This run uses the IHP SG13G2 PDK with a modified .lib file. The gates' delay, capacitance and power values were changed, so the results differ from those of the original IHP SG13G2. The other PDK files (.lef, .gds, wire RC) are unchanged.

[config.mk]
export PLATFORM = ihp-sg13g2
export DESIGN_NAME = dom_sbox_scheduler_flat
export DESIGN_NICKNAME = d
export VERILOG_FILES = /design/src/rtl/dom_sbox_scheduler_if.sv /design/src/rtl/dom_sbox_scheduler.sv /design/src/flat_wrapper.sv
export SDC_FILE = /design/constraint.sdc
export NUM_CORES = 1
export LEC_CHECK = 0
export ABC_CLOCK_PERIOD_IN_PS = 2150
export BUFFER_PORTS_ARGS = -buffer_cell sg13g2_buf_2
export CORE_ASPECT_RATIO = 0.7
export CORE_MARGIN = 20
export CORE_UTILIZATION = 30
export DETAILED_ROUTE_END_ITERATION = 12
export GPL_TIMING_DRIVEN = 0
export LIB_FILES = /design/modified/sg13g2_stdcell_typ_1p20V_25C.lib
export PLACE_DENSITY = 0.59
export REMOVE_ABC_BUFFERS = 1
export SKIP_LAST_GASP = 1
export SYNTH_ARGS = -nofsm -noshare
export SYNTH_HDL_FRONTEND = slang
export SYNTH_SLANG_ARGS = --single-unit
[constraint.sdc]
create_clock -name ClkxCI -period 2.15 [get_ports ClkxCI]
set_input_delay 0.43 -clock ClkxCI [delete_from_list [all_inputs] [get_ports ClkxCI]]
set_output_delay 0.43 -clock ClkxCI [all_outputs]
set_load 0.01 [all_outputs]
[src/rtl/dom_sbox_scheduler_if.sv]
// Handshake and S-box bus bundle for dom_sbox_scheduler.
// The slave modport is the scheduler's view; master is the surrounding system.
interface dom_sbox_scheduler_if #(
  parameter int SHARES     = 2,
  parameter int RAND_WIDTH = 18
);
  logic                  InValidxSI;
  logic                  InReadyxSO;
  logic [8*SHARES-1:0]   InDataxDI;
  logic                  RandValidxSI;
  logic                  RandReadyxSO;
  logic [RAND_WIDTH-1:0] RandxDI;
  logic                  SboxEnxSO;
  logic [8*SHARES-1:0]   SboxInxDO;
  logic [RAND_WIDTH-1:0] SboxRandxDO;
  logic [8*SHARES-1:0]   SboxOutxDI;
  logic                  OutValidxSO;
  logic                  OutReadyxSI;
  logic [8*SHARES-1:0]   OutDataxDO;
  logic                  BusyxSO;

  modport slave (
    input  InValidxSI, InDataxDI, RandValidxSI, RandxDI, SboxOutxDI, OutReadyxSI,
    output InReadyxSO, RandReadyxSO, SboxEnxSO, SboxInxDO, SboxRandxDO,
           OutValidxSO, OutDataxDO, BusyxSO
  );

  modport master (
    output InValidxSI, InDataxDI, RandValidxSI, RandxDI, SboxOutxDI, OutReadyxSI,
    input  InReadyxSO, RandReadyxSO, SboxEnxSO, SboxInxDO, SboxRandxDO,
           OutValidxSO, OutDataxDO, BusyxSO
  );
endinterface

[src/rtl/dom_sbox_scheduler.sv]
// Credit-based issue scheduler for a free-running pipelined DOM-masked AES S-box.
// Optional macro DOM_SCHED_PERF_CNT_EN adds issue/stall performance counters.
module dom_sbox_scheduler #(
  parameter int SHARES     = 2,
  parameter int LATENCY    = 4,
  parameter int RAND_WIDTH = 18,
  parameter int OUT_DEPTH  = 8
) (
  input  logic                ClkxCI,
  input  logic                RstxRI,
  dom_sbox_scheduler_if.slave bus
`ifdef DOM_SCHED_PERF_CNT_EN
  ,
  output logic [15:0]         IssueCntxDO,
  output logic [15:0]         StallCntxDO
`endif
);
  localparam int DW     = 8 * SHARES;
  localparam int PTR_W  = $clog2(OUT_DEPTH);
  localparam int FCNT_W = $clog2(OUT_DEPTH + 1);
  localparam int CNT_W  = $clog2(OUT_DEPTH + LATENCY + 1);

  logic [LATENCY-1:0] vsr;
  logic [DW-1:0]      mem [OUT_DEPTH];
  logic [PTR_W-1:0]   wrPtr, rdPtr;
  logic [FCNT_W-1:0]  fifoCnt;
  logic [CNT_W-1:0]   inflightCnt;
  logic               creditOk, issue, push, pop;

  // NOTE: combinational blocks use blocking '=' with a default first so no latch is inferred.
  always_comb begin
    inflightCnt = '0;
    for (int i = 0; i < LATENCY; i++) inflightCnt = inflightCnt + CNT_W'(vsr[i]);
  end

  // Every in-flight byte already owns a FIFO slot, so a push can never overflow.
  assign creditOk = (inflightCnt + CNT_W'(fifoCnt)) < CNT_W'(OUT_DEPTH);
  assign issue    = bus.InValidxSI & bus.RandValidxSI & creditOk & ~RstxRI;

  assign bus.InReadyxSO   = issue;
  assign bus.RandReadyxSO = issue;
  assign bus.SboxEnxSO    = issue;
  // Idle cycles feed zeros so stale shares never meet in the masked datapath.
  assign bus.SboxInxDO    = issue ? bus.InDataxDI : {DW{1'b0}};
  assign bus.SboxRandxDO  = issue ? bus.RandxDI : {RAND_WIDTH{1'b0}};

  generate
    if (LATENCY == 1) begin : g_vsr1
      always_ff @(posedge ClkxCI) vsr <= RstxRI ? 1'b0 : issue;
    end else begin : g_vsrN
      always_ff @(posedge ClkxCI) begin
        if (RstxRI) vsr <= '0;
        else        vsr <= {vsr[LATENCY-2:0], issue};
      end
    end
  endgenerate

  assign push = vsr[LATENCY-1];
  assign pop  = (fifoCnt != '0) & bus.OutReadyxSI;

  always_ff @(posedge ClkxCI) begin
    if (RstxRI) begin
      wrPtr   <= '0;
      rdPtr   <= '0;
      fifoCnt <= '0;
    end else begin
      if (push) wrPtr <= wrPtr + PTR_W'(1);
      if (pop)  rdPtr <= rdPtr + PTR_W'(1);
      case ({push, pop})
        2'b10:   fifoCnt <= fifoCnt + FCNT_W'(1);
        2'b01:   fifoCnt <= fifoCnt - FCNT_W'(1);
        default: fifoCnt <= fifoCnt;
      endcase
    end
  end

  // NOTE: the storage array is deliberately not reset; fifoCnt alone marks which entries are live.
  always_ff @(posedge ClkxCI) begin
    if (push) mem[wrPtr] <= bus.SboxOutxDI;
  end

  always_ff @(posedge ClkxCI) begin
    if (!RstxRI) assert (!(push && !pop && fifoCnt == FCNT_W'(OUT_DEPTH)));
  end

  assign bus.OutValidxSO = fifoCnt != '0;
  assign bus.OutDataxDO  = mem[rdPtr];
  assign bus.BusyxSO     = (|vsr) | (fifoCnt != '0);

`ifdef DOM_SCHED_PERF_CNT_EN
  always_ff @(posedge ClkxCI) begin
    if (RstxRI) begin
      IssueCntxDO <= '0;
      StallCntxDO <= '0;
    end else begin
      if (issue)                    IssueCntxDO <= IssueCntxDO + 16'd1;
      if (bus.InValidxSI && !issue) StallCntxDO <= StallCntxDO + 16'd1;
    end
  end
`endif
endmodule
[src/flat_wrapper.sv]
// flat-port wrapper written by rule: the top's interface ports become plain ports
module dom_sbox_scheduler_flat 
#(
  parameter int SHARES     = 2,
  parameter int LATENCY    = 4,
  parameter int RAND_WIDTH = 18,
  parameter int OUT_DEPTH  = 8
)
  (ClkxCI, RstxRI, bus_InValidxSI, bus_InDataxDI, bus_RandValidxSI, bus_RandxDI, bus_SboxOutxDI, bus_OutReadyxSI, bus_InReadyxSO, bus_RandReadyxSO, bus_SboxEnxSO, bus_SboxInxDO, bus_SboxRandxDO, bus_OutValidxSO, bus_OutDataxDO, bus_BusyxSO);
  dom_sbox_scheduler_if #(.SHARES(SHARES), .RAND_WIDTH(RAND_WIDTH)) bus_i ();
  input  logic ClkxCI;
  input  logic RstxRI;
  input wire logic [$bits(bus_i.InValidxSI)-1:0] bus_InValidxSI;
  input wire logic [$bits(bus_i.InDataxDI)-1:0] bus_InDataxDI;
  input wire logic [$bits(bus_i.RandValidxSI)-1:0] bus_RandValidxSI;
  input wire logic [$bits(bus_i.RandxDI)-1:0] bus_RandxDI;
  input wire logic [$bits(bus_i.SboxOutxDI)-1:0] bus_SboxOutxDI;
  input wire logic [$bits(bus_i.OutReadyxSI)-1:0] bus_OutReadyxSI;
  output wire logic [$bits(bus_i.InReadyxSO)-1:0] bus_InReadyxSO;
  output wire logic [$bits(bus_i.RandReadyxSO)-1:0] bus_RandReadyxSO;
  output wire logic [$bits(bus_i.SboxEnxSO)-1:0] bus_SboxEnxSO;
  output wire logic [$bits(bus_i.SboxInxDO)-1:0] bus_SboxInxDO;
  output wire logic [$bits(bus_i.SboxRandxDO)-1:0] bus_SboxRandxDO;
  output wire logic [$bits(bus_i.OutValidxSO)-1:0] bus_OutValidxSO;
  output wire logic [$bits(bus_i.OutDataxDO)-1:0] bus_OutDataxDO;
  output wire logic [$bits(bus_i.BusyxSO)-1:0] bus_BusyxSO;
  assign bus_i.InValidxSI = bus_InValidxSI;
  assign bus_i.InDataxDI = bus_InDataxDI;
  assign bus_i.RandValidxSI = bus_RandValidxSI;
  assign bus_i.RandxDI = bus_RandxDI;
  assign bus_i.SboxOutxDI = bus_SboxOutxDI;
  assign bus_i.OutReadyxSI = bus_OutReadyxSI;
  assign bus_InReadyxSO = bus_i.InReadyxSO;
  assign bus_RandReadyxSO = bus_i.RandReadyxSO;
  assign bus_SboxEnxSO = bus_i.SboxEnxSO;
  assign bus_SboxInxDO = bus_i.SboxInxDO;
  assign bus_SboxRandxDO = bus_i.SboxRandxDO;
  assign bus_OutValidxSO = bus_i.OutValidxSO;
  assign bus_OutDataxDO = bus_i.OutDataxDO;
  assign bus_BusyxSO = bus_i.BusyxSO;
  dom_sbox_scheduler #(.SHARES(SHARES), .LATENCY(LATENCY), .RAND_WIDTH(RAND_WIDTH), .OUT_DEPTH(OUT_DEPTH)) u_core (.ClkxCI(ClkxCI), .RstxRI(RstxRI), .bus(bus_i));
endmodule
[ihp-sg13g2_excerpts/config.mk]
# Some lines of ihp-sg13g2/config.mk
# A value set with ?= is a default, which the design's own settings replace.
export DONT_USE_CELLS += \
sg13g2_lgcp_1 \
sg13g2_sighold \
sg13g2_slgcp_1 \
sg13g2_dfrbp_2
export CORE_MARGIN ?= 17.5
export PLACE_DENSITY ?= 0.65
export MIN_ROUTING_LAYER    ?= Metal2
export MAX_ROUTING_LAYER    ?= Metal5
[ihp-sg13g2_excerpts/tech.lef]
# Some lines of ihp-sg13g2/lef/sg13g2_tech.lef
LAYER Metal2
  TYPE ROUTING ;
  DIRECTION VERTICAL ;
  PITCH 0.48 ;
  WIDTH 0.20 ;
END Metal2
LAYER Metal3
  TYPE ROUTING ;
  DIRECTION HORIZONTAL ;
  PITCH 0.42 ;
  WIDTH 0.20 ;
END Metal3
LAYER Metal4
  TYPE ROUTING ;
  DIRECTION VERTICAL ;
  PITCH 0.48 ;
  WIDTH 0.20 ;
END Metal4
LAYER Metal5
  TYPE ROUTING ;
  DIRECTION HORIZONTAL ;
  PITCH 0.42 ;
  WIDTH 0.20 ;
END Metal5
# Some lines of ihp-sg13g2/lef/sg13g2_stdcell.lef
SITE CoreSite
  CLASS CORE ;
  SIZE 0.48 BY 3.78 ;
END CoreSite
[ihp-sg13g2_excerpts/setRC.tcl]
# Some lines of ihp-sg13g2/setRC.tcl
# Resistance in kohm and capacitance in pF, per um of wire. Final timing uses extracted values instead.
set_layer_rc -layer Metal2 -resistance 2.53519E-03 -capacitance 1.69121E-04
set_layer_rc -layer Metal3 -resistance 1.54329E-03 -capacitance 1.82832E-04
set_layer_rc -layer Metal4 -resistance 6.31424E-04 -capacitance 1.66454E-04
set_layer_rc -layer Metal5 -resistance 6.84051E-04 -capacitance 8.57431E-05
set_wire_rc -signal -resistance 2.07259E-03 -capacitance 1.73072E-04
set_wire_rc -clock -resistance 2.48603E-03 -capacitance 1.44812E-04
[ihp-sg13g2_excerpts/modified/cells.lib]
/* Modified .lib (not the original IHP SG13G2 values) */
/* Excerpt of the modified library that the flow read. It holds, for a selection of cell families,
   the type with the most total area after synthesis of run 1. Some cells of the worst setup path
   after layout of run 1 are included. Some of that path's arcs have their delay table, with only
   the index points near the path's slews and loads. Where several tables fit an arc's edges, the
   slowest sets its delay; tables that set no delay on this path are left out. The other tables are
   samples, cut to their first index points. Everything else is left out. */
/* /design/modified/sg13g2_stdcell_typ_1p20V_25C.lib (modified) */
library (sg13g2_stdcell_typ_1p20V_25C) {
  delay_model : table_lookup;
  capacitive_load_unit (1,pf);
  leakage_power_unit : "1pW";
  time_unit : "1ns";
  voltage_unit : "1V";
  input_threshold_pct_fall : 50;
  input_threshold_pct_rise : 50;
  nom_voltage : 1.2;
  output_threshold_pct_fall : 50;
  output_threshold_pct_rise : 50;
  slew_lower_threshold_pct_fall : 20;
  slew_lower_threshold_pct_rise : 20;
  slew_upper_threshold_pct_fall : 80;
  slew_upper_threshold_pct_rise : 80;
  power_lut_template (POWER_7x7ds1) {
    variable_1 : input_transition_time;
    variable_2 : total_output_net_capacitance;
  }
  lu_table_template (TIMING_DELAY_7x7ds1) {
    variable_1 : input_net_transition;
    variable_2 : total_output_net_capacitance;
  }
  power_lut_template (passive_POWER_7x1ds1) {
    variable_1 : input_transition_time;
  }
  cell (sg13g2_a21o_1) {
    area : 12.7008;
    pin (X) {
      direction : "output";
      function : "((A1*A2)+B1)";
      max_capacitance : 0.3;
      timing () {
        related_pin : "A1";
        timing_sense : positive_unate;
        timing_type : combinational;
        when : "!B1";
        cell_fall (TIMING_DELAY_7x7ds1) {
          index_1 ("0.0186, 0.0966, 0.174");
          index_2 ("0.001, 0.0234");
          values ( \
            "0.122402, 0.207041", \
            "0.162146, 0.247686", \
            "0.188864, 0.276748" \
          );
        }
      }
    }
    pin (A1) {
      direction : "input";
      capacitance : 0.00252735;
    }
    pin (A2) {
      direction : "input";
      capacitance : 0.00261083;
    }
    pin (B1) {
      direction : "input";
      capacitance : 0.00244742;
    }
  }
  cell (sg13g2_a21oi_2) {
    area : 14.5152;
    cell_leakage_power : 540.313;
    pin (Y) {
      direction : "output";
      function : "!((A1*A2)+B1)";
      max_capacitance : 0.6;
      timing () {
        related_pin : "A1";
        timing_sense : negative_unate;
        timing_type : combinational;
        cell_fall (TIMING_DELAY_7x7ds1) {
          index_1 ("0.0186, 0.0966, 0.174");
          index_2 ("0.001, 0.0468");
          values ( \
            "0.0480057, 0.177727", \
            "0.0847528, 0.233628", \
            "0.107285, 0.28261" \
          );
        }
      }
      internal_power () {
        related_pin : "B1";
        rise_power (POWER_7x7ds1) {
          index_1 ("0.0186, 0.0966");
          index_2 ("0.001, 0.0468, 0.078");
          values ( \
            "0.00573902, 0.00705931, 0.0069517", \
            "0.00572127, 0.00648823, 0.00641984" \
          );
        }
      }
    }
    pin (A1) {
      direction : "input";
      capacitance : 0.00540613;
    }
    pin (A2) {
      direction : "input";
      capacitance : 0.00565466;
    }
    pin (B1) {
      direction : "input";
      capacitance : 0.0052453;
    }
  }
  cell (sg13g2_and3_1) {
    area : 12.7008;
    cell_leakage_power : 205.327;
    pin (X) {
      direction : "output";
      function : "(A*B*C)";
      max_capacitance : 0.3;
      timing () {
        related_pin : "A";
        timing_sense : positive_unate;
        timing_type : combinational;
        cell_rise (TIMING_DELAY_7x7ds1) {
          index_1 ("0.0186, 0.0966");
          index_2 ("0.001, 0.0234, 0.039");
          values ( \
            "0.0737183, 0.135717, 0.171766", \
            "0.099794, 0.162211, 0.198497" \
          );
        }
      }
    }
    pin (A) {
      direction : "input";
      capacitance : 0.00245965;
    }
    pin (B) {
      direction : "input";
      capacitance : 0.00243898;
    }
    pin (C) {
      direction : "input";
      capacitance : 0.00244681;
    }
  }
  cell (sg13g2_buf_1) {
    area : 7.2576;
    cell_leakage_power : 189.745;
    pin (X) {
      direction : "output";
      function : "A";
      max_capacitance : 0.3;
    }
    pin (A) {
      direction : "input";
      capacitance : 0.00233129;
    }
  }
  cell (sg13g2_buf_8) {
    area : 23.5872;
    pin (X) {
      direction : "output";
      function : "A";
      max_capacitance : 2.4;
      timing () {
        related_pin : "A";
        timing_sense : positive_unate;
        timing_type : combinational;
        cell_fall (TIMING_DELAY_7x7ds1) {
          index_1 ("0.0186, 0.0966");
          index_2 ("0.001, 0.1872");
          values ( \
            "0.0895179, 0.182589", \
            "0.142281, 0.23707" \
          );
        }
      }
    }
    pin (A) {
      direction : "input";
      capacitance : 0.00882275;
    }
  }
  cell (sg13g2_dfrbpq_1) {
    area : 48.9888;
    cell_leakage_power : 781.089;
    pin (Q) {
      direction : "output";
      function : "IQ";
      max_capacitance : 0.3;
    }
    pin (CLK) {
      direction : "input";
      capacitance : 0.00221574;
      internal_power () {
        rise_power (passive_POWER_7x1ds1) {
          index_1 ("0.0186, 0.0966, 0.174");
          values ( \
            "0.0186691, 0.0180162, 0.0180609" \
          );
        }
      }
    }
    pin (D) {
      direction : "input";
      capacitance : 0.0011357;
    }
    pin (RESET_B) {
      direction : "input";
      capacitance : 0.00406933;
    }
    ff (IQ,IQN) {
      clear : "RESET_B'";
      clocked_on : "CLK";
      next_state : "D";
    }
  }
  cell (sg13g2_dfrbpq_2) {
    area : 50.8032;
    pin (Q) {
      direction : "output";
      function : "IQ";
      max_capacitance : 0.6;
      timing () {
        related_pin : "CLK";
        timing_sense : non_unate;
        timing_type : rising_edge;
        cell_fall (TIMING_DELAY_7x7ds1) {
          index_1 ("0.0186, 0.0966");
          index_2 ("0.001, 0.0468");
          values ( \
            "0.165128, 0.226877", \
            "0.202329, 0.264007" \
          );
        }
      }
    }
    pin (CLK) {
      direction : "input";
      capacitance : 0.00222325;
    }
    pin (D) {
      direction : "input";
      capacitance : 0.00113862;
    }
    pin (RESET_B) {
      direction : "input";
      capacitance : 0.00410458;
    }
    ff (IQ,IQN) {
      clear : "RESET_B'";
      clocked_on : "CLK";
      next_state : "D";
    }
  }
  cell (sg13g2_inv_1) {
    area : 5.4432;
    cell_leakage_power : 86.3144;
    pin (Y) {
      direction : "output";
      function : "!(A)";
      max_capacitance : 0.3;
      timing () {
        related_pin : "A";
        timing_sense : negative_unate;
        timing_type : combinational;
        cell_rise (TIMING_DELAY_7x7ds1) {
          index_1 ("0.0186, 0.0966");
          index_2 ("0.001, 0.0234");
          values ( \
            "0.0193308, 0.0798031", \
            "0.0374434, 0.119736" \
          );
        }
      }
    }
    pin (A) {
      direction : "input";
      capacitance : 0.00289612;
    }
  }
  cell (sg13g2_mux2_1) {
    area : 18.144;
    cell_leakage_power : 465.581;
    pin (X) {
      direction : "output";
      function : "(!S*A0)+(S*A1)";
      max_capacitance : 0.3;
      timing () {
        related_pin : "A0";
        timing_sense : positive_unate;
        timing_type : combinational;
        cell_rise (TIMING_DELAY_7x7ds1) {
          index_1 ("0.0186, 0.0966");
          index_2 ("0.001, 0.0234");
          values ( \
            "0.0800954, 0.151691", \
            "0.1161, 0.188033" \
          );
        }
      }
      internal_power () {
        related_pin : "S";
        rise_power (POWER_7x7ds1) {
          index_1 ("0.0186, 0.0966, 0.174");
          index_2 ("0.001, 0.0234");
          values ( \
            "0.00934907, 0.00974109", \
            "0.00925499, 0.00962713", \
            "0.00922286, 0.00952207" \
          );
        }
      }
    }
    pin (A0) {
      direction : "input";
      capacitance : 0.00342008;
    }
    pin (A1) {
      direction : "input";
      capacitance : 0.00354807;
    }
    pin (S) {
      direction : "input";
      capacitance : 0.00621188;
    }
  }
  cell (sg13g2_nand2_1) {
    area : 7.2576;
    cell_leakage_power : 166.553;
    pin (Y) {
      direction : "output";
      function : "!(A*B)";
      max_capacitance : 0.3;
      timing () {
        related_pin : "A";
        timing_sense : negative_unate;
        timing_type : combinational;
        cell_rise (TIMING_DELAY_7x7ds1) {
          index_1 ("0.0186, 0.0966, 0.174");
          index_2 ("0.001, 0.0234, 0.039");
          values ( \
            "0.020219, 0.0773057, 0.115785", \
            "0.038898, 0.115267, 0.155119", \
            "0.0482196, 0.145344, 0.189956" \
          );
        }
      }
    }
    pin (A) {
      direction : "input";
      capacitance : 0.00308795;
    }
    pin (B) {
      direction : "input";
      capacitance : 0.00318659;
    }
  }
  cell (sg13g2_nor2_1) {
    area : 7.2576;
    cell_leakage_power : 192.383;
    pin (Y) {
      direction : "output";
      function : "!(A+B)";
      max_capacitance : 0.3;
      timing () {
        related_pin : "A";
        timing_sense : negative_unate;
        timing_type : combinational;
        cell_rise (TIMING_DELAY_7x7ds1) {
          index_1 ("0.0186, 0.0966, 0.174");
          index_2 ("0.001, 0.0234, 0.039");
          values ( \
            "0.0511764, 0.210959, 0.320489", \
            "0.0800449, 0.248929, 0.358828", \
            "0.095731, 0.282059, 0.39336" \
          );
        }
      }
    }
    pin (A) {
      direction : "input";
      capacitance : 0.00297987;
    }
    pin (B) {
      direction : "input";
      capacitance : 0.00286068;
    }
  }
  cell (sg13g2_o21ai_1) {
    area : 9.072;
    cell_leakage_power : 196.292;
    pin (Y) {
      direction : "output";
      function : "!((A1+A2)*B1)";
      max_capacitance : 0.3;
      timing () {
        related_pin : "A1";
        timing_sense : negative_unate;
        timing_type : combinational;
        cell_rise (TIMING_DELAY_7x7ds1) {
          index_1 ("0.0186, 0.0966");
          index_2 ("0.001, 0.0234, 0.039");
          values ( \
            "0.0715204, 0.239281, 0.354153", \
            "0.102023, 0.273954, 0.389129" \
          );
        }
      }
    }
    pin (A1) {
      direction : "input";
      capacitance : 0.00367499;
    }
    pin (A2) {
      direction : "input";
      capacitance : 0.00364125;
    }
    pin (B1) {
      direction : "input";
      capacitance : 0.0034985;
    }
  }
  cell (sg13g2_or2_1) {
    area : 9.072;
    cell_leakage_power : 230.939;
    pin (X) {
      direction : "output";
      function : "(A+B)";
      max_capacitance : 0.3;
      timing () {
        related_pin : "A";
        timing_sense : positive_unate;
        timing_type : combinational;
        cell_rise (TIMING_DELAY_7x7ds1) {
          index_1 ("0.0186, 0.0966, 0.174");
          index_2 ("0.001, 0.0234, 0.039");
          values ( \
            "0.064258, 0.139469, 0.188982", \
            "0.106625, 0.182432, 0.232006", \
            "0.133947, 0.210745, 0.260272" \
          );
        }
      }
    }
    pin (A) {
      direction : "input";
      capacitance : 0.00246875;
    }
    pin (B) {
      direction : "input";
      capacitance : 0.00229712;
    }
  }
  cell (sg13g2_tiehi) {
    area : 7.2576;
    cell_leakage_power : 141.681;
    pin (L_HI) {
      direction : "output";
      function : "1";
    }
  }
  cell (sg13g2_xnor2_1) {
    area : 14.5152;
    cell_leakage_power : 329.156;
    pin (Y) {
      direction : "output";
      function : "!(A^B)";
      max_capacitance : 0.3;
      timing () {
        related_pin : "A";
        timing_sense : non_unate;
        timing_type : combinational;
        cell_rise (TIMING_DELAY_7x7ds1) {
          index_1 ("0.0186, 0.0966");
          index_2 ("0.001, 0.0234");
          values ( \
            "0.0718029, 0.246068", \
            "0.108158, 0.28853" \
          );
        }
      }
    }
    pin (A) {
      direction : "input";
      capacitance : 0.00494718;
    }
    pin (B) {
      direction : "input";
      capacitance : 0.00447771;
    }
  }
}
Results with the modified .lib:
# Word level (Yosys, flattened, before mapping)
# Memory sizes are Yosys's and may differ from the RTL's. A register that Yosys moved wholly into a read port is not among the register bits.
# Cells that the tools add are included.
[classes]
addsub = 8
n_eq_ne = 2
div = 0
shifts = 0
order_cmp = 1
n_bitwise = 6
n_mux = 7
multipliers = 0
reduce_logical = 3
[ops]
columns = ["op", "count"]
rows = [
  ["$mux W18", 1],
  ["$mux W16", 1],
  ["$add A4 B1 Y4", 2],
  ["$pmux W4 S2", 1],
  ["$add A3 B1 Y3 const B", 2],
  ["$mux W3", 2],
  ["$add A4 B1 Y4 const B", 1],
  ["$add A4 B4 Y4", 1],
  ["$and A1 B1 Y1", 4],
  ["$lt A4 B4 Y1 const B", 1],
  ["$reduce_bool A4 Y1", 1],
  ["$reduce_or A4 Y1", 1],
  ["$sub A4 B1 Y4 const B", 1],
  ["$add A1 B1 Y2", 1],
  ["$eq A2 B1 Y1 const B", 1],
  ["$eq A2 B2 Y1 const B", 1],
  ["$mux W1", 2],
  ["$reduce_bool A2 Y1", 1],
  ["$not A1 Y1", 1],
  ["$or A1 B1 Y1", 1],
]
[totals]
n_memories = 1
ramBits = 128
latch_bits = 0
inputBits = 55
ff_bits = 14
mem_bits_ro = 0
[memory_table]
columns = ["memory", "words", "word_bits", "rd", "rd_clocked_by_memory_dff", "write_ports", "line_no", "text"]
rows = [
  ["u_core.mem", 8, 16, 1, 1, 1, "dom_sbox_scheduler.sv:24", "logic [DW-1:0] mem [OUT_DEPTH];"],
]

# Longest topological paths before layout
# Gate-level depths: netlist of run 1.
[depth]
ltp_word = 8
depth_mapped = 9
mapped_depth_nobuf = 6

# Worst setup path before layout of run 1
# Ideal clock, no wire load.
[synth_timing]
kind = "register -> output"
startpoint = "reg u_core.fifoCnt[1]"
endpoint = "out bus_RandReadyxSO"
t_arrival_ps = 1409
path_slack_ps = 311
path_stages_with_launch = 10
path_buffers = 4
cell_sequence = "dfrbpq_1 buf_8 a21o_1 a22oi_1 a21oi_2 a21o_1 buf_8 buf_16 a21oi_2 buf_1"
[synth_via]
elab_chain_len = 4
[synth_rtl]
columns = ["element", "line_no", "text"]
rows = [
  ["from (decl)", "dom_sbox_scheduler.sv:26", "logic [FCNT_W-1:0] fifoCnt;"],
  ["from (signal assigned)", "dom_sbox_scheduler.sv:70", "2'b10: fifoCnt <= fifoCnt + FCNT_W'(1);"],
  ["from (signal assigned)", "dom_sbox_scheduler.sv:71", "2'b01: fifoCnt <= fifoCnt - FCNT_W'(1);"],
  ["from (signal assigned)", "dom_sbox_scheduler.sv:72", "default: fifoCnt <= fifoCnt;"],
  ["$add A4 B4 Y4", "dom_sbox_scheduler.sv:37", "assign creditOk = (inflightCnt + CNT_W'(fifoCnt)) < CNT_W'(OUT_DEPTH);"],
  ["$lt A4 B4 Y1", "dom_sbox_scheduler.sv:37", ""],
  ["$and A1 B1 Y1 (2 in series)", "dom_sbox_scheduler.sv:38", "assign issue = bus.InValidxSI & bus.RandValidxSI & creditOk & ~RstxRI;"],
  ["to (decl)", "flat_wrapper.sv:20", "output wire logic [$bits(bus_i.RandReadyxSO)-1:0] bus_RandReadyxSO;"],
]
# Every way passes these cells.

# Worst setup path after layout of run 1
[layout_timing]
startpoint = "reg u_core.vsr[3]"
endpoint = "out bus_SboxRandxDO[7]"
[layout_via]
elab_chain_len = 6
[layout_rtl]
columns = ["element", "line_no", "text"]
rows = [
  ["from (decl)", "dom_sbox_scheduler.sv:23", "logic [LATENCY-1:0] vsr;"],
  ["from (signal assigned)", "dom_sbox_scheduler.sv:53", "else vsr <= {vsr[LATENCY-2:0], issue};"],
  ["$add A4 B1 Y4", "dom_sbox_scheduler.sv:33", "for (int i = 0; i < LATENCY; i++) inflightCnt = inflightCnt + CNT_W'(vsr[i]);"],
  ["$add A4 B4 Y4", "dom_sbox_scheduler.sv:37", ""],
  ["$lt A4 B4 Y1", "dom_sbox_scheduler.sv:37", ""],
  ["$and A1 B1 Y1 (2 in series)", "dom_sbox_scheduler.sv:38", ""],
  ["$mux W18", "dom_sbox_scheduler.sv:45", "assign bus.SboxRandxDO = issue ? bus.RandxDI : {RAND_WIDTH{1'b0}};"],
  ["to (decl)", "flat_wrapper.sv:23", "output wire logic [$bits(bus_i.SboxRandxDO)-1:0] bus_SboxRandxDO;"],
]
# Every way passes these cells.

# The excerpt's cells in the synthesized netlist of run 1
[synth_cell_usage]
columns = ["cell_type", "count", "area_um2"]
rows = [
  ["dfrbpq_1", 145, 7103.4],
  ["mux2_1", 144, 2612.7],
  ["a21oi_2", 31, 450.0],
  ["nand2_1", 39, 283.0],
  ["buf_1", 29, 210.5],
  ["nor2_1", 19, 137.9],
  ["buf_8", 5, 117.9],
  ["xnor2_1", 6, 87.1],
  ["a21o_1", 3, 38.1],
  ["o21ai_1", 3, 27.2],
  ["and3_1", 2, 25.4],
  ["inv_1", 4, 21.8],
  ["or2_1", 2, 18.1],
  ["tiehi", 1, 7.3],
  ["types not in the excerpt (16)", 100, 2086.5],
  ["total", 533, 13226.9],
]

# Cell delays on the worst setup path of the routed design of run 1
# Extracted parasitics: loads include the wires, and delays are computed at the effective capacitance, not at the whole load.
[layout_path_start]
kind = "register -> output"
launch_clk_at_ns = 0.5569
[layout_arcs]
columns = ["cell_type", "arc", "edges", "wire_delay_in_ns", "input_transition_ns", "fanout", "load_pF", "arc_delay_ns", "t_out_ns"]
rows = [
  ["dfrbpq_2", "CLK -> Q", "rise -> fall", 0.0000, 0.0344, 2, 0.0140, 0.1901, 0.7470],
  ["buf_8", "A -> X", "fall -> fall", 0.0002, 0.0342, 8, 0.0364, 0.1176, 0.8648],
  ["a21o_1", "A1 -> X", "fall -> fall", 0.0008, 0.0407, 1, 0.0035, 0.1433, 1.0088],
  ["a22oi_1", "A2 -> Y", "fall -> rise", 0.0000, 0.0384, 1, 0.0080, 0.1465, 1.1553],
  ["a21oi_2", "A1 -> Y", "rise -> fall", 0.0001, 0.1397, 2, 0.0086, 0.1243, 1.2797],
  ["a21o_2", "A1 -> X", "fall -> fall", 0.0001, 0.0837, 4, 0.0292, 0.2510, 1.5308],
  ["buf_8", "A -> X", "fall -> fall", 0.0003, 0.0928, 4, 0.0539, 0.1665, 1.6976],
  ["buf_16", "A -> X", "fall -> fall", 0.0004, 0.0516, 8, 0.0594, 0.1266, 1.8245],
  ["a21oi_2", "A1 -> Y", "fall -> rise", 0.0004, 0.0388, 1, 0.0086, 0.0956, 1.9206],
  ["buf_2", "A -> X", "rise -> rise", 0.0001, 0.0929, 1, 0.0166, 0.1645, 2.0851],
]
[layout_capture]
t_arrival_ns = 2.0854
required_time_ns = 1.7200
path_slack_ns = -0.3654

Results with the modified .lib:
==> impl_metrics.yaml, run 1 <==
setup_path:
  reg2reg_from: "u_core.vsr[3]"
  worstPathMaxFanout: 8
  worst_setup_path_start_kind: "flop"
  crit_path_cell_trace: "buf_8 > a21o_1 > a22oi_1 > a21oi_2 > a21o_2 > buf_8 > buf_16 > a21oi_2 > buf_2"
  cp.arrival_ps: 2090
  path_delay_family: "compound AO/OA/AOI/OAI gates"
  critical_path_buf_inv_count: 4
  required_ps: 1720
  cp_slowest_stage_delay_ps: 250
  crit_slowest_cell: "a21o_2"
  critPathCaptureType: "primary output"
  r2r_cells: 6
  r2r_end: "u_core.mem[1][0]"
  r2r_slack_ps: 140
  path_class: "reg2out"
route:
  drtIter0Drc: 183
  ant_nets: 0
  drc_errors: 0
  drt-wirelength-per-cell_um: 29.9
  firstDrtPassIters: 4
  drt-total-wl_um: 25400
  via_per_inst: 5.40
  num_vias: 4587
sta:
  finalCritPeriodShare_pct: 117
  worst_pin_slew_ps: 538
  max_freq_mhz: 398
  fin_tns_setup_ps: -10860
  final_max_slew_viol_count: 0
  setup_viol: 37
  max_slew_margin_pct: 78.5
  fin_crit_ps: 2520
  drv_fanout: 1
  fin_ws_ps: -365
  fin_skew_ps: 4.61
  rsz0062_at_grt: "true"
  hold_viol: 0
placement:
  finalWeightedCongestion: 0.469
  dpl_cell_area_um2: 14900
  place_hpwl_um: 18300
  io_buffers: 109
  place_ws_ps: -868
synth:
  ys.flop_type: "dfrbpq_1"
  synth_area_leaders: "dfrbpq_1 (54%), mux2_1 (20%), mux4_1 (9.2%)"
  syn_area_um2: 13200
  synth.distinct_cells: 30
  ys_seq_area_share_pct: 53.7
  syn-instance-count: 533
  yosys.area.top_type: "dfrbpq_1"
  synth_top_area_share_pct: 53.7
  syn_area_per_cell_um2: 24.8
  ys_seq_elements: 145
  yosys_warnings: 1
global_routing:
  grt_pass1_vias: 5000
  antenna_found_initial: 0
  grt_pass1_wl_um: 37600
  track_usage_pct: 5.42
  globalRoute.totalOverflow: 0
  grt_max_degree: 17
pwr:
  leakage_uw: 4.02
  finalPower_uw: 10700
  power_density_nw_per_um2: 621
  max-vdd-ir-drop_uv: 5490
clock_tree:
  clkTransAtPathRegs_ps: 40
  cts-root-buf: "buf_8"
  cts_buffers: 49
  clkSinkCount: 145
  ctsHtreeMaxLevel: 5
  cts_tree: "built"
  clk_latency_ps: 560
  cts_buffer_depth: 3
die:
  die_x_um: 291
  placementRows: 45
  io_pins: 110
  core_um2: 42600
  tap-cell-count: 0
  start_util_pct: 31.0
  dieArea_um2: 62800
  die_h_um: 216
finish:
  fin_area_um2: 17300
  post-route-util_pct: 40.5
  diodes: 0
  drive_gt1_share_pct: 28.6
  fill_cells: 2538
  syn_to_final_growth_pct: 30.5
  nets: 892
hold_path:
  min_path_type: "in2reg"
  hold_depth: 3
  holdCritStartpoint: "bus_InValidxSI"
  min_delay_worst_endpoint: "u_core.vsr[0]"
status:
  status: "finished with violations"
  violations: "fanout limit, setup timing"
flow_run:
  maxCapViolCount: 0
-- area by class of cell --
cell class	instances	area [um2]	area share (%)
Multi-Input combinational cell	320	5350	31.0
Tie cell	145	1050	6.10
Inverter	4	21.8	0.126
Clock buffer	64	1610	9.35
Timing Repair Buffer	172	2100	12.2
Sequential cell	145	7110	41.2
-- worst max path at each step --
| stage | from | slack, ps | end | cells past startpoint |
|---|---|---|---|---|
| detailed placement | flop | -870 | bus_OutDataxDO[11] | 6 |
| CTS | u_core.fifoCnt[0] | -370 | bus_SboxInxDO[11] | 9 |
| finish | u_core.vsr[3] | -370 | bus_SboxRandxDO[7] | 9 |
| floorplan | u_core.vsr[3] | -570 | bus_InReadyxSO | 5 |
| global route | u_core.vsr[3] | -470 | bus_SboxRandxDO[7] | 9 |
| global placement | u_core.vsr[3] | -1080 | bus_SboxEnxSO | 6 |
-- sequential cells by signal, indices dropped and copies added (netlist names), named ones only --
name            flops
u_core.fifoCnt      4
u_core.mem        128
u_core.rdPtr        3
u_core.vsr          4
u_core.wrPtr        3
-- kinds of logic (layout without fill, tap and decap cells) --
group,after synthesis,after routing,synth area share (%)
AND/OR/NAND/NOR,87,87,5.53
XOR/XNOR,11,11,1.21
flip-flops,145,145,53.7
other,1,145,0.0549
multiplexers,176,176,29.0
AO/OA/AOI/OAI,46,46,4.54
buffers and inverters,67,240,5.99
-- repair_timing --
item	in CTS	in global routing
setup buffers	15	3
pin swaps	6	9
hold buffers	0	0
setup endpoints to repair	77	90
gates resized for setup	87	22
-- layout by cell type, fill, tap and decap left out --
cell type	netlist	routed
dfrbpq_2	0	5
or3_1	1	1
xnor2_1	6	6
buf_16	3	26
o21ai_1	3	3
or2_1	2	2
mux4_1	32	32
nor4_1	3	3
and2_1	1	1
buf_8	5	45
a21oi_2	31	36
mux2_1	144	143
mux2_2	0	1
buf_4	13	9
a21o_2	0	1
and3_1	2	2
inv_1	4	4
nand4_1	3	3
a22oi_1	2	2
nand2b_1	5	5
a21oi_1	7	2
nor4_2	2	2
nor2b_1	4	4
nor3_1	2	2
nand3_1	4	4
nor2_1	19	19
buf_1	29	38
a21o_1	3	2
tiehi	1	145
xor2_1	5	5
nand2_1	39	39
buf_2	13	118
dfrbpq_1	145	140
-- metal layers --
| metal | GRT usage, % | up-vias | routed length, um |
|---|---|---|---|
| Metal4 | 0 | 0 | 142 |
| Metal3 | 8.73 | 20 | 11100 |
| Metal1 | - | 2523 | - |
| Metal2 | 13.5 | 2044 | 14200 |
| Metal5 | 0 | - | 0 |
-- through the flow --
stage / instances / hold slack [ps]
finish: 850 / 88.6
global route: 850 / 71.9
CTS: 850 / 58.1
detailed placement: 776 / 314
global placement: 723 / 314
floorplan: 614 / 303
-- Yosys cell counts (2+ instances only) --
cell / count
buf_1: 29
and3_1: 2
buf_8: 5
nand2_1: 39
nor3_1: 2
nor4_2: 2
buf_4: 13
mux2_1: 144
dfrbpq_1: 145
buf_2: 13
inv_1: 4
a22oi_1: 2
nand3_1: 4
a21oi_2: 31
nor4_1: 3
nand4_1: 3
xnor2_1: 6
nor2b_1: 4
mux4_1: 32
a21o_1: 3
xor2_1: 5
a21oi_1: 7
o21ai_1: 3
nor2_1: 19
nand2b_1: 5
or2_1: 2
buf_16: 3
-- power by group --
part,switching [uW],internal [uW],total (uW)
registers,81.5,6420,6500
clock network,921,2370,3290
logic,395,533,928
total,1400,9320,10700
-- tightest hold or removal path, stage by stage --
cell	delay, ps
buf_2	80
nand3_1	50
a21oi_1	50
Power figures use the tool's default switching activity.
==> run 2, diff against run 1 <==
CORE_ASPECT_RATIO = 1.75   (was 0.7)
PLACE_DENSITY = default   (was 0.59)
Results with the modified .lib:
==> impl_metrics.yaml, run 2 (synthesis results as in run 1) <==
clock_tree:
  clk_latency_ps: 560
  cts-root-buf: "buf_8"
  cts_buffers: 49
  cts_tree: "built"
  cts_buffer_depth: 3
  clkSinkCount: 145
  ctsHtreeMaxLevel: 5
  clkTransAtPathRegs_ps: 40
  cts_hold_buffers: 0
flow_run:
  maxCapViolCount: 0
hold_path:
  min_path_type: "in2reg"
finish:
  largest_register: "u_core.mem"
  stdcell_count: 861
  mostFrequentLayoutCell: "tiehi"
  nets: 903
  largest_reg_flops: 128
  final_cell_mix: "tiehi (145), mux2_1 (142), dfrbpq_1 (140)"
  reg.largest.list: "u_core.mem (128), u_core.fifoCnt (4), u_core.vsr (4)"
  diodes: 0
  fill_cells: 2508
  post-route-util_pct: 40.7
  fin_area_um2: 17500
  drive_gt1_share_pct: 29.0
  syn_to_final_growth_pct: 32.5
status:
  status: "finished with violations"
  violations: "fanout limit, setup timing"
pwr:
  finalPower_uw: 10800
  clockPowerShare_pct: 30.5
  power_density_nw_per_um2: 614
  internal_power_uw: 9350
  p_sw_share_pct: 13.0
  power_frac_comb_pct: 9.1
  max-vdd-ir-drop_uv: 7910
  p_switching_uw: 1400
  leakage_uw: 4.09
  seqPwrFrac_pct: 60.4
die:
  core_um2: 43100
  dieArea_um2: 63100
  die_h_um: 318
  start_util_pct: 30.7
  io_pins: 110
  tap-cell-count: 0
  placementRows: 72
  die_x_um: 199
setup_path:
  r2r_slack_ps: 60
  crit_slowest_cell: "a21o_2"
  critPathCapture: "bus_RandReadyxSO"
  cp.arrival_ps: 2060
  cp_slowest_stage_delay_ps: 250
  r2r_end: "u_core.mem[0][1]"
  crit_top_cell: "buf_8"
  r2r_cells: 7
  cp-startpoint: "u_core.vsr[3]"
  required_ps: 1720
  path_class: "reg2out"
  critPathCaptureType: "primary output"
  worst_setup_path_start_kind: "flop"
  reg2reg_from: "u_core.vsr[3]"
  worstPathMaxFanout: 8
  crit_path_cell_trace: "buf_8 > buf_1 > nor4_1 > nor3_1 > a21o_2 > buf_8 > buf_16 > a21oi_2 > buf_2"
route:
  num_vias: 4746
  firstDrtPassIters: 4
  drc_errors: 0
  drt-wirelength-per-cell_um: 29.5
  drt-total-wl_um: 25400
  ant_nets: 0
  drtIter0Drc: 142
  via_per_inst: 5.51
sta:
  fin_skew_ps: 5.20
  final_max_slew_viol_count: 0
  fin_ws_ps: -344
  finalCritPeriodShare_pct: 116
  max_freq_mhz: 401
  max_slew_margin_pct: 78.9
  rsz0062_at_grt: "true"
  drv_fanout: 1
  fin_crit_ps: 2490
  hold_viol: 0
  setup_viol: 37
  worst_pin_slew_ps: 529
placement:
  io_buffers: 109
  dp_cells: 776
  place_hpwl_um: 18000
  finalWeightedCongestion: 0.615
  dpl_cell_area_um2: 14900
global_routing:
  grt_max_degree: 17
  grt_pass1_wl_um: 38500
  track_usage_pct: 5.47
  grt_pass1_vias: 5321
  antenna_found_initial: 0
  globalRoute.totalOverflow: 0
run 2: timing repair:
item	CTS	global route
pin swaps	5	27
resized for setup	101	24
setup buffers	19	8
setup endpoints to repair	95	85
run 2: area by class of cell:
class	count	area, um2	area share [%]
Timing Repair Buffer	183	2380	13.6
Sequential cell	145	7110	40.6
Clock buffer	64	1610	9.20
Tie cell	145	1050	6.00
Multi-Input combinational cell	320	5350	30.5
Inverter	4	21.8	0.124
run 2: worst min path at each step:
stage	start	end	depth (start not counted)	slack [ps]
after floorplan	u_core.mem[6][0]	u_core.mem[6][0]	1	300
after global placement	u_core.mem[4][7]	u_core.mem[4][7]	1	310
after detailed placement	u_core.mem[6][2]	u_core.mem[6][2]	1	310
after CTS	bus_InValidxSI	u_core.vsr[0]	3	60
after global routing	bus_InValidxSI	u_core.vsr[0]	3	60
final	bus_InValidxSI	u_core.vsr[0]	3	90
run 2: routing by layer:
metal	global-route usage [%]	wire (um)
Metal2	13.4	13600
Metal3	8.77	11300
Metal5	0	0
Metal4	0.111	514
run 2: per-stage QoR:
step | setup TNS [ps] | hold slack [ps] | setup WS, ps
floorplan | -17180 | 303 | -568
global placement | -67380 | 313 | -1020
detailed placement | -37360 | 314 | -951
CTS | -12570 | 61.5 | -386
global route | -18200 | 58.5 | -516
finish | -10900 | 86.1 | -344
run 2: critical path, delay by kind of cell, from the launching register on:
kind | cells | cell delay [ps]
AO/OA/AOI/OAI | 2 | 370
flip-flops | 1 | 190
buffers and inverters | 5 | 660
AND/OR/NAND/NOR | 2 | 290
run 2: power groups by stage:
| stage | Clock, uW | Sequential [uW] | Combinational [uW] |
|---|---|---|---|
| global placement | 0 | 6650 | 815 |
| global route | 3460 | 6510 | 1070 |
| detailed placement | 0 | 6540 | 919 |
| floorplan | 0 | 6590 | 534 |
| CTS | 3320 | 6490 | 980 |
| finish | 3280 | 6500 | 977 |
==> run 3, diff against run 2 <==
SKIP_LAST_GASP = default   (was 1)
Results with the modified .lib:
==> impl_metrics.yaml, run 3 (synthesis results as in run 1) <==
sta:
  setup_viol: 37
  finalCritPeriodShare_pct: 116
  fin_skew_ps: 5.32
  worst_pin_slew_ps: 528
  max_freq_mhz: 401
  drv_fanout: 1
  rsz0062_at_grt: "true"
  fin_ws_ps: -346
  max_slew_margin_pct: 79.0
  hold_viol: 0
  final_max_slew_viol_count: 0
  fin_crit_ps: 2500
clock_tree:
  clk_latency_ps: 560
  cts_tree: "built"
  clkTransAtPathRegs_ps: 40
  cts_hold_buffers: 0
  ctsHtreeMaxLevel: 5
  cts_buffers: 49
  cts_buffer_depth: 3
  cts-root-buf: "buf_8"
  clkSinkCount: 145
die:
  io_pins: 110
  tap-cell-count: 0
  die_h_um: 318
  dieArea_um2: 63100
  start_util_pct: 30.7
  core_um2: 43100
  die_x_um: 199
  placementRows: 72
setup_path:
  critPathCapture: "bus_RandReadyxSO"
  cp.arrival_ps: 2070
  critPathCaptureType: "primary output"
  r2r_slack_ps: 190
  r2r_cells: 7
  worstPathMaxFanout: 8
  worst_setup_path_start_kind: "flop"
  required_ps: 1720
  r2r_end: "u_core.mem[2][1]"
  path_class: "reg2out"
  cp-startpoint: "u_core.vsr[3]"
  reg2reg_from: "u_core.vsr[3]"
finish:
  largest_reg_flops: 128
  final_cell_mix: "tiehi (145), mux2_1 (142), dfrbpq_1 (140)"
  syn_to_final_growth_pct: 33.0
  fin_area_um2: 17600
  largest_register: "u_core.mem"
  nets: 903
  reg.largest.list: "u_core.mem (128), u_core.fifoCnt (4), u_core.vsr (4)"
  drive_gt1_share_pct: 29.4
  mostFrequentLayoutCell: "tiehi"
  diodes: 0
status:
  violations: "fanout limit, setup timing"
  status: "finished with violations"
flow_run:
  maxCapViolCount: 0
placement:
  finalWeightedCongestion: 0.615
  place_hpwl_um: 18000
  io_buffers: 109
  dpl_cell_area_um2: 14900
  place_ws_ps: -951
global_routing:
  grt_max_degree: 17
  grt_pass1_wl_um: 38600
  track_usage_pct: 5.47
  antenna_found_initial: 0
  grt_pass1_vias: 5317
  globalRoute.totalOverflow: 0
pwr:
  leakage_uw: 4.09
  max-vdd-ir-drop_uv: 7880
  power_density_nw_per_um2: 614
route:
  ant_nets: 0
  drt-total-wl_um: 25600
  num_vias: 4773
  drtIter0Drc: 129
  firstDrtPassIters: 4
  via_per_inst: 5.54
  drc_errors: 0
  drt-wirelength-per-cell_um: 29.7
hold_path:
  min_path_type: "in2reg"
==> run 3: cell types whose count changed in the layout (fill, tap and decap cells not counted) <==
cell,delta
a21oi_1,-1
buf_8,-2
buf_1,-2
buf_2,+1
buf_16,+2
buf_4,+1
a21oi_2,+1
==> run 3: stage by stage <==
step                hold WS, ps  power [uW]  util [%]  TNS (ps)  instances
floorplan                   303        7120         -    -17180        614
global placement            313        7460      33.6    -67380        723
detailed placement          314        7460      34.5    -37360        776
CTS                        61.5       10800      40.1    -12560        855
global route               58.5       11100      40.8    -17180        861
finish                     84.6       10800      40.8    -10980        861
==> run 3: cell type report <==
cell class / count / area (um2)
timing repair buffer: 183 / 2430
multi-input combinational: 320 / 5360
fill: 2504 / 25500
sequential: 145 / 7110
clock buffer: 64 / 1610
inverter: 4 / 21.8
tie: 145 / 1050
==> run 3: metal layers <==
| layer | global-route usage, % | routed length (um) | vias up | share of wire, % |
|---|---|---|---|---|
| Metal5 | 0 | 0 | - | 0 |
| Metal4 | 0.111 | 576 | 0 | 2.3 |
| Metal3 | 8.80 | 11400 | 66 | 45 |
| Metal2 | 13.4 | 13600 | 2152 | 53 |
| Metal1 | - | - | 2555 | - |
==> run 3: worst max-delay path, stage by stage (launching register included) <==
cell and delay [ps]:
dfrbpq_2 190, buf_8 110, buf_1 110, nor4_1 190, nor3_1 100, a21o_2 250
buf_8 160, buf_16 120, a21oi_2 120, buf_2 160
==> run 3: how the worst min path moves through the flow <==
stage / startpoint / to / slack (ps) / cells past startpoint
floorplan: u_core.mem[6][0] / u_core.mem[6][0] / 300 / 1
global placement: u_core.mem[4][7] / u_core.mem[4][7] / 310 / 1
detailed placement: u_core.mem[6][2] / u_core.mem[6][2] / 310 / 1
CTS: bus_InValidxSI / u_core.vsr[0] / 60 / 3
global route: bus_InValidxSI / u_core.vsr[0] / 60 / 3
finish: bus_InValidxSI / u_core.vsr[0] / 80 / 3
==> run 3: report_power, final <==
group | switching [uW] | total (uW) | internal (uW)
clock network | 919 | 3290 | 2360
logic | 408 | 1000 | 592
registers | 82.8 | 6500 | 6420
==> run 3: what timing repair did <==
item,4_1_cts,5_1_grt
setup buffers,19,8
pin swaps,5,28
gates cloned,0,0
setup endpoints to repair,95,85
resized for setup,102,29
